File: src/rtl/seven_seg_scanner.sv
// Time-multiplexed common-anode seven-segment scanner with a frame-aligned digit update path.
// Optional leading-zero blanking is built when the SEG_LZB_EN macro is defined.
module seven_seg_scanner #(
    parameter int NUM_DIGITS = 4,
    parameter int DIGIT_CYC  = 50000,
    parameter int GUARD_CYC  = 16
) (
    input  logic                    clk,
    input  logic                    rst,
    input  logic                    enable,
    input  logic                    upd_valid,
    input  logic [4*NUM_DIGITS-1:0] upd_data,
    output logic                    upd_ready,
    output logic                    upd_done,
    output logic [3:0]              cntr,
    output logic [NUM_DIGITS-1:0]   anode,
    output logic                    frame_tick,
    output logic                    dbg_state
);

    localparam int MAX_CYC = (DIGIT_CYC > GUARD_CYC) ? DIGIT_CYC : GUARD_CYC;
    localparam int PCNT_W  = (MAX_CYC > 1) ? $clog2(MAX_CYC) : 1;
    localparam int IDX_W   = $clog2(NUM_DIGITS);
    localparam int DW      = 4 * NUM_DIGITS;

    localparam logic [PCNT_W-1:0] GUARD_LAST = PCNT_W'(GUARD_CYC - 1);
    localparam logic [PCNT_W-1:0] DIGIT_LAST = PCNT_W'(DIGIT_CYC - 1);
    localparam logic [IDX_W-1:0]  IDX_LAST   = IDX_W'(NUM_DIGITS - 1);

    typedef enum logic {
        ST_GUARD = 1'b0,
        ST_SHOW  = 1'b1
    } state_t;

    state_t                  state_q, state_d;
    logic [PCNT_W-1:0]       pcnt_q, pcnt_d;
    logic [IDX_W-1:0]        idx_q, idx_d;
    logic [DW-1:0]           shadow_q, shadow_d;
    logic [DW-1:0]           disp_q, disp_d;
    logic                    pending_q, pending_d;
    logic                    upd_ready_q, upd_ready_d;
    logic                    upd_done_q, upd_done_d;
    logic                    frame_tick_q, frame_tick_d;
    logic [3:0]              cntr_q, cntr_d;
    logic [NUM_DIGITS-1:0]   anode_q, anode_d;

    logic                    boundary;
    logic                    commit;
    logic                    accept;
`ifdef SEG_LZB_EN
    logic [NUM_DIGITS-1:0]   lead_zero;
`endif

    // Scan sequencer: GUARD (dark) then SHOW for each digit; disable parks it at GUARD of digit 0.
    always_comb begin
        state_d  = state_q;
        pcnt_d   = pcnt_q;
        idx_d    = idx_q;
        boundary = 1'b0;
        if (!enable) begin
            state_d = ST_GUARD;
            pcnt_d  = '0;
            idx_d   = '0;
        end else begin
            case (state_q)
                ST_GUARD: begin
                    if (pcnt_q == GUARD_LAST) begin
                        state_d = ST_SHOW;
                        pcnt_d  = '0;
                    end else begin
                        pcnt_d = pcnt_q + 1'b1;
                    end
                end
                ST_SHOW: begin
                    if (pcnt_q == DIGIT_LAST) begin
                        state_d = ST_GUARD;
                        pcnt_d  = '0;
                        if (idx_q == IDX_LAST) begin
                            idx_d    = '0;
                            boundary = 1'b1;
                        end else begin
                            idx_d = idx_q + 1'b1;
                        end
                    end else begin
                        pcnt_d = pcnt_q + 1'b1;
                    end
                end
                default: begin
                    state_d = ST_GUARD;
                    pcnt_d  = '0;
                    idx_d   = '0;
                end
            endcase
        end
    end

    // Handshake: a transfer happens on a cycle with upd_valid && upd_ready; the source holds
    // valid and data stable until then. Ready stays low while an update waits for a frame
    // boundary and for the cycle that reports its commit, so accept and commit never overlap.
    always_comb begin
        accept      = upd_valid && upd_ready_q;
        commit      = pending_q && (boundary || !enable);
        shadow_d    = accept ? upd_data : shadow_q;
        disp_d      = commit ? shadow_q : disp_q;
        pending_d   = accept ? 1'b1 : (commit ? 1'b0 : pending_q);
        upd_ready_d = !pending_d && !commit;
        upd_done_d  = commit;
        frame_tick_d = boundary;
    end

`ifdef SEG_LZB_EN
    always_comb begin
        lead_zero = '0;
        lead_zero[NUM_DIGITS-1] = (disp_d[DW-1 -: 4] == 4'h0);
        for (int i = NUM_DIGITS - 2; i >= 0; i--) begin
            lead_zero[i] = lead_zero[i+1] && (disp_d[4*i +: 4] == 4'h0);
        end
    end
`endif

    // Outputs are computed from the next-state values so they flip on the same edge as state/idx.
    always_comb begin
        anode_d = '1;
        cntr_d  = 4'hF;
        if (state_d == ST_SHOW) begin
            anode_d[idx_d] = 1'b0;
            cntr_d         = disp_d[4*idx_d +: 4];
`ifdef SEG_LZB_EN
            if ((idx_d != '0) && lead_zero[idx_d]) begin
                cntr_d = 4'hF;
            end
`endif
        end
    end

    always_ff @(posedge clk) begin
        if (rst) begin
            state_q      <= ST_GUARD;
            pcnt_q       <= '0;
            idx_q        <= '0;
            shadow_q     <= '1;
            disp_q       <= '1;
            pending_q    <= 1'b0;
            upd_ready_q  <= 1'b1;
            upd_done_q   <= 1'b0;
            frame_tick_q <= 1'b0;
            cntr_q       <= 4'hF;
            anode_q      <= '1;
        end else begin
            state_q      <= state_d;
            pcnt_q       <= pcnt_d;
            idx_q        <= idx_d;
            shadow_q     <= shadow_d;
            disp_q       <= disp_d;
            pending_q    <= pending_d;
            upd_ready_q  <= upd_ready_d;
            upd_done_q   <= upd_done_d;
            frame_tick_q <= frame_tick_d;
            cntr_q       <= cntr_d;
            anode_q      <= anode_d;
        end
    end

    assign upd_ready  = upd_ready_q;
    assign upd_done   = upd_done_q;
    assign frame_tick = frame_tick_q;
    assign cntr       = cntr_q;
    assign anode      = anode_q;
    assign dbg_state  = (state_q == ST_SHOW);

endmodule

File: config.mk
export PLATFORM = ihp-sg13g2
export DESIGN_NAME = seven_seg_scanner
export DESIGN_NICKNAME = d
export VERILOG_FILES = /design/src/rtl/seven_seg_scanner.sv
export SDC_FILE = /design/constraint.sdc
export NUM_CORES = 1
export LEC_CHECK = 0
export ABC_AREA = 1
export BUFFER_PORTS_ARGS = -buffer_cell sg13g2_buf_1
export CAP_MARGIN = 0
export CORE_ASPECT_RATIO = 0.8
export CORE_MARGIN = 20
export CORE_UTILIZATION = 35
export DETAILED_ROUTE_END_ITERATION = 10
export SYNTH_ARGS = -nofsm -noshare
export SYNTH_HDL_FRONTEND = slang
export SYNTH_SLANG_ARGS = --single-unit
File: constraint.sdc
create_clock -name clk -period 3.7 [get_ports clk]
set_input_delay 0.185 -clock clk [delete_from_list [all_inputs] [get_ports clk]]
set_output_delay 0.185 -clock clk [all_outputs]
set_load 0.01 [all_outputs]
==> impl_metrics.ini, run 1 <==
[final_layout]
num-fill-cells = 905
final_net_count = 463
multi_input_area_sq_mm = 0.00179
diodes = 0
regArea_sq_mm = 0.00309
drive_gt1_share_pct = 7.69
finalCoreUtilization_pct = 43.8
fin_cells = 442
area_growth_pct = 20.5
final_cell_mix = dfrbpq_1 (63), tiehi (63), buf_1 (47)

[outcome]
status = complete, but fails checks
violations = fanout limit

[yosys]
synth_comb_area_leader = simple AND/OR/NAND/NOR gates
synth_seq_cells = 63
netlist-cell-type-count = 24
synth-simple-area-share_pct = 24.6
ys_top_cells_by_area = dfrbpq_1 (59%), nand2_1 (6.2%), nor2_1 (5.9%), a21oi_1 (4.5%), inv_1 (4.3%)
avgSynthCellArea_sq_um = 16.1
syn_inst = 327
yosysTopAreaCell = dfrbpq_1
synth-seq-area-share_pct = 58.7
netlist_area_sq_mm = 0.00526
synth_compound_area_share_pct = 9.42
ys_warn_count = 1
netlist.area_leader.share_pct = 58.7
synth_xor_area_share_pct = 0
synth_mux_area_share_pct = 0

[placed_design]
dp_hpwl_microns = 6820
gp_congestion = 0.503
dp_cells = 424
io_buffers = 31

[clocking]
cts_root_buf = buf_4
cts_tree = built
cts_buffers = 17
cts_hold_buf = 0
ctsHtreeMaxLevel = 4
path_clk_slew_ps = 30
postCtsResizedCells = 0
cts_buffer_depth = 2
postCtsSetupRepairBufs = 0
insertion_delay_ps = 330
cts.sink_count = 63

[sta]
setup_viol = 0
tightest_slew_ps = 243
fin_worst_skew_ps = 4.27
grt_setup_unrepaired = false
setup_tns_ps = 0
hold_violations = 0
fmax_ghz = 0.594
finalCriticalPeriod_ps = 1680
period_share_pct = 45.5
drv_slew = 0
drv_fanout = 1
relSlewSlack_pct = 90.3

[power]
p_leak_nw = 531
ir_drop_uv = 1250
power_mw = 1.47
powerDensity_mw_per_mm2 = 232

[detailed_routing]
antenna_left = 0
dr_total_vias = 2240
avgViaCountPerCell = 5.07
wl_per_cell_microns = 19.4
drtIter0Drc = 98
first_pass_iters = 4
drc = 0
routed_wl_microns = 8580

[floorplanning]
fp.dieH_microns = 150
die_area_sq_mm = 0.0265
fp.coreArea_sq_mm = 0.0145
taps = 0
rows = 28
start_util_pct = 36.3
die_w_microns = 177
io_pins = 32

[critical_path]
crit_type = flop to flop
endpoint_kind = flop
cp.required_ps = 3910
worst-path-max-fanout = 7
startpoint_type = flop
cp.arrival_ps = 1890

[grt]
grt_pass1_wl_microns = 13900
grt_pass1_vias = 2342
grt_usage_pct = 4.76
grt_overflow_total = 0
antenna_found_initial = 0
grt_max_degree = 17

[flow_run]
maxCapViolations = 0

[min_path]
hold_path_class = primary input to flop
state kept, by name, summed over array words and instances, names as in the netlist:
| signal | flops |
|---|---|
| cntr | 4 |
| frame_tick | 1 |
| disp_q | 16 |
| anode | 4 |
| pcnt_q | 16 |
| upd_ready | 1 |
| idx_q | 2 |
| shadow_q | 16 |
| pending_q | 1 |
| upd_done | 1 |
| dbg_state | 1 |
path summary, 6_finish.rpt:
check / cells after the start / end / slack [ps] / from
setup / recovery: 12 / cntr[1] / 2020 / pcnt_q[2]
hold / removal: 3 / pending_q / 60 / upd_valid
setup reg to reg: 12 / cntr[1] / 2020 / pcnt_q[2]
hold reg to reg: 1 / pcnt_q[0] / 290 / pcnt_q[0]
power by group:
part           internal, mW  switching [mW]
clock                 0.326           0.183
combinational        0.0167          0.0396
sequential            0.899         0.00560
total                  1.24           0.228
layer usage:
layer	up-vias	part of all wire, %	GRT usage [%]	wire length, microns
Metal3	30	52	8.75	4450
Metal5	-	0	0	0
Metal4	0	1.4	0	117
Metal1	1268	-	-	-
Metal2	942	47	10.5	4010
stage by stage:
| stage | hold slack, ps | setup WS, ps | instance area (sq um) |
|---|---|---|---|
| after floorplan | 258 | 2370 | 5710 |
| after global placement | 271 | 2140 | 5940 |
| after detailed placement | 281 | 2030 | 5940 |
| after CTS | 41.1 | 2000 | 6340 |
| after global routing | 34.9 | 1850 | 6340 |
| final | 56.4 | 2020 | 6340 |
cells in the mapped netlist:
library cell and n:
a21o_1 4, a21oi_1 26, buf_1 9, buf_4 3, dfrbpq_1 63, inv_1 42
inv_2 1, inv_4 1, inv_8 1, nand2_1 45, nand2_2 5, nand2b_1 6
nand2b_2 1, nand3_1 23, nand4_1 4, nor2_1 43, nor2_2 2, nor2b_1 3
nor2b_2 1, nor3_1 14, nor3_2 5, nor4_1 1, o21ai_1 23, tiehi 1
cell type report:
cell class,count,area share [%]
multi-input cells,206,28.3
clock buffers,17,6.18
repair buffers,47,5.38
clock inverters,1,0.0859
flip-flops and latches,63,48.7
tie cells,63,7.21
inverters,45,4.18
cells by family after synthesis:
kind of cell / after synthesis
other: 1
DFF: 63
buffers and inverters: 57
AOI/OAI and AO/OA: 53
and+or+nand+nor: 153
critical path: stages (launching register included):
cell and delay, ps:
dfrbpq_1 250, inv_8 40, nor3_2 150, nand2_2 90, nor3_2 140, nand3_1 170, nand2_2 130, nand2_2 100
buf_1 140, o21ai_1 140, nor2_1 70, nor2_1 70, nand2_1 70
No activity file was read; power rests on OpenSTA's default activity.
==> inputs of run 2 (changes only) <==
--- a/config.mk
+++ b/config.mk
@@ -5,7 +5,7 @@
 export SDC_FILE = /design/constraint.sdc
 export NUM_CORES = 1
 export LEC_CHECK = 0
-export ABC_AREA = 1
+export ABC_AREA = 0
 export BUFFER_PORTS_ARGS = -buffer_cell sg13g2_buf_1
 export CAP_MARGIN = 0
 export CORE_ASPECT_RATIO = 0.8
==> constraint.sdc (replaced) <==
create_clock -name clk -period 1.7 [get_ports clk]
set_input_delay 0.085 -clock clk [delete_from_list [all_inputs] [get_ports clk]]
set_output_delay 0.085 -clock clk [all_outputs]
set_load 0.01 [all_outputs]
==> run 2 against run 1 <==
Compared with the run above: the flow still finishes with violations (fanout limit); final area up 12%; sequential power up 120%; synthesized cell count down 9.8%; global-route usage about the same; sequential share of layout area decreased by 5.2 points; final cell count fell by 7.0%; critical path depth fell by 7; utilization increased by 1.9 points; clock power rose to 3.8 times the previous value; clock skew rose by 8.4 ps; via count is 1.7% higher; largest cell class unchanged; highest routed layer is now Metal5.
==> impl_metrics.ini, run 2 <==
[clocking]
cts_buffer_depth = 2
cts_buffers = 17
cts_root_buf = buf_8
cts_tree = built
insertion_delay_ps = 300
ctsHtreeMaxLevel = 4
cts.sink_count = 63
postCtsSetupRepairBufs = 0
cts_hold_buf = 0
postCtsResizedCells = 0
path_clk_slew_ps = 30

[final_layout]
fin_area_sq_mm = 0.00709
num-fill-cells = 914
final_net_count = 432
finalCoreUtilization_pct = 45.7
fin_cells = 411
largestRegisters = disp_q: 16 flops, pcnt_q: 16 flops, shadow_q: 16 flops
final_cell_mix = dfrbpq_1 (63), tiehi (63), buf_1 (49)
drive_gt1_share_pct = 5.35
area_growth_pct = 25.9
diodes = 0

[sta]
drv_slew = 0
tightest_slew_ps = 328
drv_fanout = 1
setup_tns_ps = 0
fin_worst_skew_ps = 12.7
setup_viol = 0
grt_setup_unrepaired = false
period_share_pct = 87.4
finalCriticalPeriod_ps = 1490
fin_ws_ps = 215
hold_violations = 0
relSlewSlack_pct = 86.9
fmax_ghz = 0.673

[outcome]
status = complete, but fails checks
violations = fanout limit

[grt]
grt_max_degree = 17
grt_usage_pct = 4.75
grt_pass1_vias = 2489
grt_pass1_wl_microns = 14800
grt_overflow_total = 0
antenna_found_initial = 0

[yosys]
netlist-cell-type-count = 29
avgSynthCellArea_sq_um = 19.1
netlist.area_leader.share_pct = 54.8
synth_xor_area_share_pct = 4.12
synth-seq-area-share_pct = 54.8
ys.flop_type = dfrbpq_1
ys_top_cells_by_area = dfrbpq_1 (55%), mux2_1 (10%), or2_1 (4.8%), nand3b_1 (3.2%), xor2_1 (2.8%)
yosysTopAreaCell = dfrbpq_1
synth_mux_area_share_pct = 10.3
synth-simple-area-share_pct = 22.9
synth_seq_cells = 63
ys_warn_count = 1
synth_comb_area_leader = simple AND/OR/NAND/NOR gates
synth_compound_area_share_pct = 5.60
synth_commonest_cells = dfrbpq_1 (63), mux2_1 (32), or2_1 (30)
yosysMostFrequentCell = dfrbpq_1
syn_inst = 295
netlist_area_sq_mm = 0.00563

[critical_path]
reg2reg_slack_ps = 210
cp.required_ps = 1870
critPathLaunch = pcnt_q[1]
worst-path-max-fanout = 6
startpoint_type = flop
cp.arrival_ps = 1660
rr_startpoint = pcnt_q[1]
worstRegToRegCells = 5
worst_r2r_endpoint = anode[3]
endpoint_kind = flop
crit_type = flop to flop

[min_path]
hold_path_depth = 3
hold_path_class = primary input to flop
hp-start = upd_data[13]
whs_endpoint = shadow_q[13]

[placed_design]
dp_slack_ps = 198
dpl-instance-area_sq_mm = 0.00634
dp_hpwl_microns = 7300
gp_congestion = 0.499
dp_cells = 393
io_buffers = 31

[detailed_routing]
drc = 0
first_pass_iters = 4
routed_wl_microns = 9190
antenna_left = 0
wl_per_cell_microns = 22.4
avgViaCountPerCell = 5.54
dr_total_vias = 2278
drtIter0Drc = 76

[power]
p_leak_nw = 569
powerDensity_mw_per_mm2 = 566
ir_drop_uv = 13400

[flow_run]
maxCapViolations = 0

[floorplanning]
taps = 0
fp.coreArea_sq_mm = 0.0155
io_pins = 32
start_util_pct = 36.3
rows = 29
die_area_sq_mm = 0.0279
die_w_microns = 182
fp.dieH_microns = 153
-- run 2: cell count changes in the layout (fill, tap and decap cells not counted), sizes merged, moves of 8 or more --
cell	delta
mux2	+32
nor2	-24
xor2	+11
a21oi	-14
a22oi	+9
and2	+8
nand2	-30
nand3	-14
nand3b	+14
o21ai	-11
inv	-44
nor3	-15
or2	+30
-- run 2: cells by family (layout without fill, tap and decap cells) --
kind of cell	after synthesis	in the layout
simple gates	135	135
flops	63	63
compound gates	33	33
mux	32	32
xor+xnor	16	16
buf+inv	15	69
other cells	1	63
-- run 2: power by group --
group / total [mW] / internal (mW) / switching (mW)
clock: 1.92 / 1.41 / 0.517
combinational: 0.140 / 0.0695 / 0.0704
sequential: 1.95 / 1.94 / 0.0149
total: 4.01 / 3.41 / 0.602
-- run 2: through the flow --
stage | hold WS (ps) | total power [mW]
2_1_floorplan | 252 | 2.07
3_3_place_gp | 310 | 2.10
3_5_place_dp | 321 | 2.10
4_1_cts | 36.8 | 4.05
5_1_grt | 26.6 | 4.14
6_report | 42.9 | 4.01
-- run 2: critical path, stage by stage, from the launching register on --
cell	delay [ps]
dfrbpq_1	220
and4_1	250
nand3_1	270
o21ai_1	300
nand2_1	230
nand3_1	90
-- run 2: cell type report --
class	count	area, sq um	area share (%)
Sequential cell	63	3090	43.5
Multi-Input combinational cell	216	2420	34.1
Clock buffer	17	749	10.6
Tie cell	63	457	6.45
Timing Repair Buffer	50	370	5.22
Clock inverter	1	5.44	0.0767
Inverter	1	5.44	0.0767
-- run 2: routing by layer --
metal | GRT usage, % | vias up | routed length [microns]
Metal4 | 0 | 6 | 108
Metal1 | - | 1250 | -
Metal3 | 8.61 | 32 | 4660
Metal5 | 0 | - | 41
Metal2 | 10.6 | 990 | 4380
-- run 2: worst max path at each step --
| stage | slack [ps] | endpoint |
|---|---|---|
| floorplan | 490 | disp_q[2] |
| global placement | 220 | anode[3] |
| detailed placement | 200 | anode[3] |
| CTS | 200 | anode[3] |
| global route | 30 | anode[3] |
| finish | 210 | anode[3] |
==> inputs of run 3 (changes only) <==
--- a/config.mk
+++ b/config.mk
@@ -12,6 +12,8 @@
 export CORE_MARGIN = 20
 export CORE_UTILIZATION = 35
 export DETAILED_ROUTE_END_ITERATION = 10
+export GPL_TIMING_DRIVEN = 0
+export HOLD_SLACK_MARGIN = 0.08
 export SYNTH_ARGS = -nofsm -noshare
 export SYNTH_HDL_FRONTEND = slang
 export SYNTH_SLANG_ARGS = --single-unit
==> run 3 against run 2 <==
Compared with the run above: the flow still finishes with violations (fanout limit); die area is the same; sequential cell count is the same; critical path depth grew 3; fmax shrank 3.6%; final area grew 4.9%; clock power is essentially flat; total power grew 0.91%; critical path type unchanged; largest cell class unchanged; largest power group unchanged.
==> impl_metrics.ini, run 3 (same netlist as run 2, synthesis figures left out) <==
[outcome]
status = complete, but fails checks
violations = fanout limit

[clocking]
cts_buffers = 17
ctsHtreeMaxLevel = 4
cts_root_buf = buf_8
cts_buffer_depth = 2
cts_tree = built
path_clk_slew_ps = 30
cts.sink_count = 63
insertion_delay_ps = 290

[floorplanning]
io_pins = 32
taps = 0
fp.dieH_microns = 153
die_w_microns = 182
start_util_pct = 36.3
fp.coreArea_sq_mm = 0.0155
rows = 29
die_area_sq_mm = 0.0279

[sta]
hold_violations = 0
setup_tns_ps = 0
tightest_slew_ps = 319
setup_viol = 0
fmax_ghz = 0.649
finalCriticalPeriod_ps = 1540
period_share_pct = 90.6
drv_slew = 0
relSlewSlack_pct = 87.3
drv_fanout = 1
grt_setup_unrepaired = false
fin_ws_ps = 160
fin_worst_skew_ps = 6.43

[grt]
grt_usage_pct = 5.08
antenna_found_initial = 0
grt_overflow_total = 0
grt_pass1_vias = 2519
grt_max_degree = 17
grt_pass1_wl_microns = 15800

[detailed_routing]
drtIter0Drc = 102
antenna_left = 0
route.metal3.wl_microns = 4840
dr.max_layer_used = Metal4
drc = 0
routed_wl_microns = 9760
wl_per_cell_microns = 22.4
dr_total_vias = 2391
routed-wl-metal4_microns = 196
avgViaCountPerCell = 5.50
wl_metal2_microns = 4720
first_pass_iters = 4

[final_layout]
final_net_count = 456
fin_area_sq_mm = 0.00744
final_cell_mix = dfrbpq_1 (63), tiehi (63), buf_1 (52)
area_growth_pct = 32.1
drive_gt1_share_pct = 5.98
largestRegisters = disp_q: 16 flops, pcnt_q: 16 flops, shadow_q: 16 flops
diodes = 0

[critical_path]
worst-path-max-fanout = 8
crit_type = flop to flop
cp.required_ps = 1860
startpoint_type = flop
cp.arrival_ps = 1700
endpoint_kind = flop

[placed_design]
dp_slack_ps = 72.3
dpl-instance-area_sq_mm = 0.00638
gp_congestion = 0.492
dp_hpwl_microns = 7460
io_buffers = 30

[min_path]
hold_path_class = primary input to flop

[power]
ir_drop_uv = 14800
powerDensity_mw_per_mm2 = 545
p_leak_nw = 559

[flow_run]
maxCapViolations = 0
## run 3: metal layers
metal | track usage, % | vias up
Metal1 | - | 1306
Metal2 | 11.8 | 1053
Metal3 | 8.87 | 32
Metal4 | 0 | 0
Metal5 | 0 | -
## run 3: cell type report
type,count,area (sq um)
multi-input combinational,216,2420
timing repair buffer,60,599
fill,874,8080
inverter,1,5.44
tie,63,457
sequential,63,3090
clock buffer,17,749
clock inverter,1,5.44
buffer,14,114
## run 3: worst max-delay path: stages (launching register included)
cell	delay, ps
dfrbpq_1	220
and4_1	190
buf_2	110
and3_2	170
buf_2	100
buf_1	170
nand2_2	130
o21ai_1	190
o21ai_1	120
## run 3: repair_timing
action,CTS,global route
hold buffers,18,0
hold endpoints to repair,19,0
setup buffers,0,1
gates resized for setup,0,1
endpoints found under the setup margin,0,10
## run 3: final timing paths
path                                start        end  slack (ps)  depth (start not counted)
worst max-delay path            pcnt_q[1]   anode[0]         160                          8
worst min-delay path               enable    cntr[2]         210                          5
worst max register to register  pcnt_q[1]   anode[0]         160                          8
worst min register to register  pcnt_q[0]  pcnt_q[0]         340                          1
## run 3: per-stage QoR
stage,hold slack (ps),total power [mW],std cells,utilization [%]
after floorplan,252,2.07,357,-
after global placement,315,2.10,387,40.6
after detailed placement,311,2.11,398,41.1
after CTS,206,4.08,434,47.9
after global routing,223,4.17,435,47.9
final,210,4.05,435,47.9
## run 3: where the power goes
part / switching, mW / internal (mW)
clock: 0.523 / 1.41
combinational: 0.0776 / 0.0937
sequential: 0.0148 / 1.94
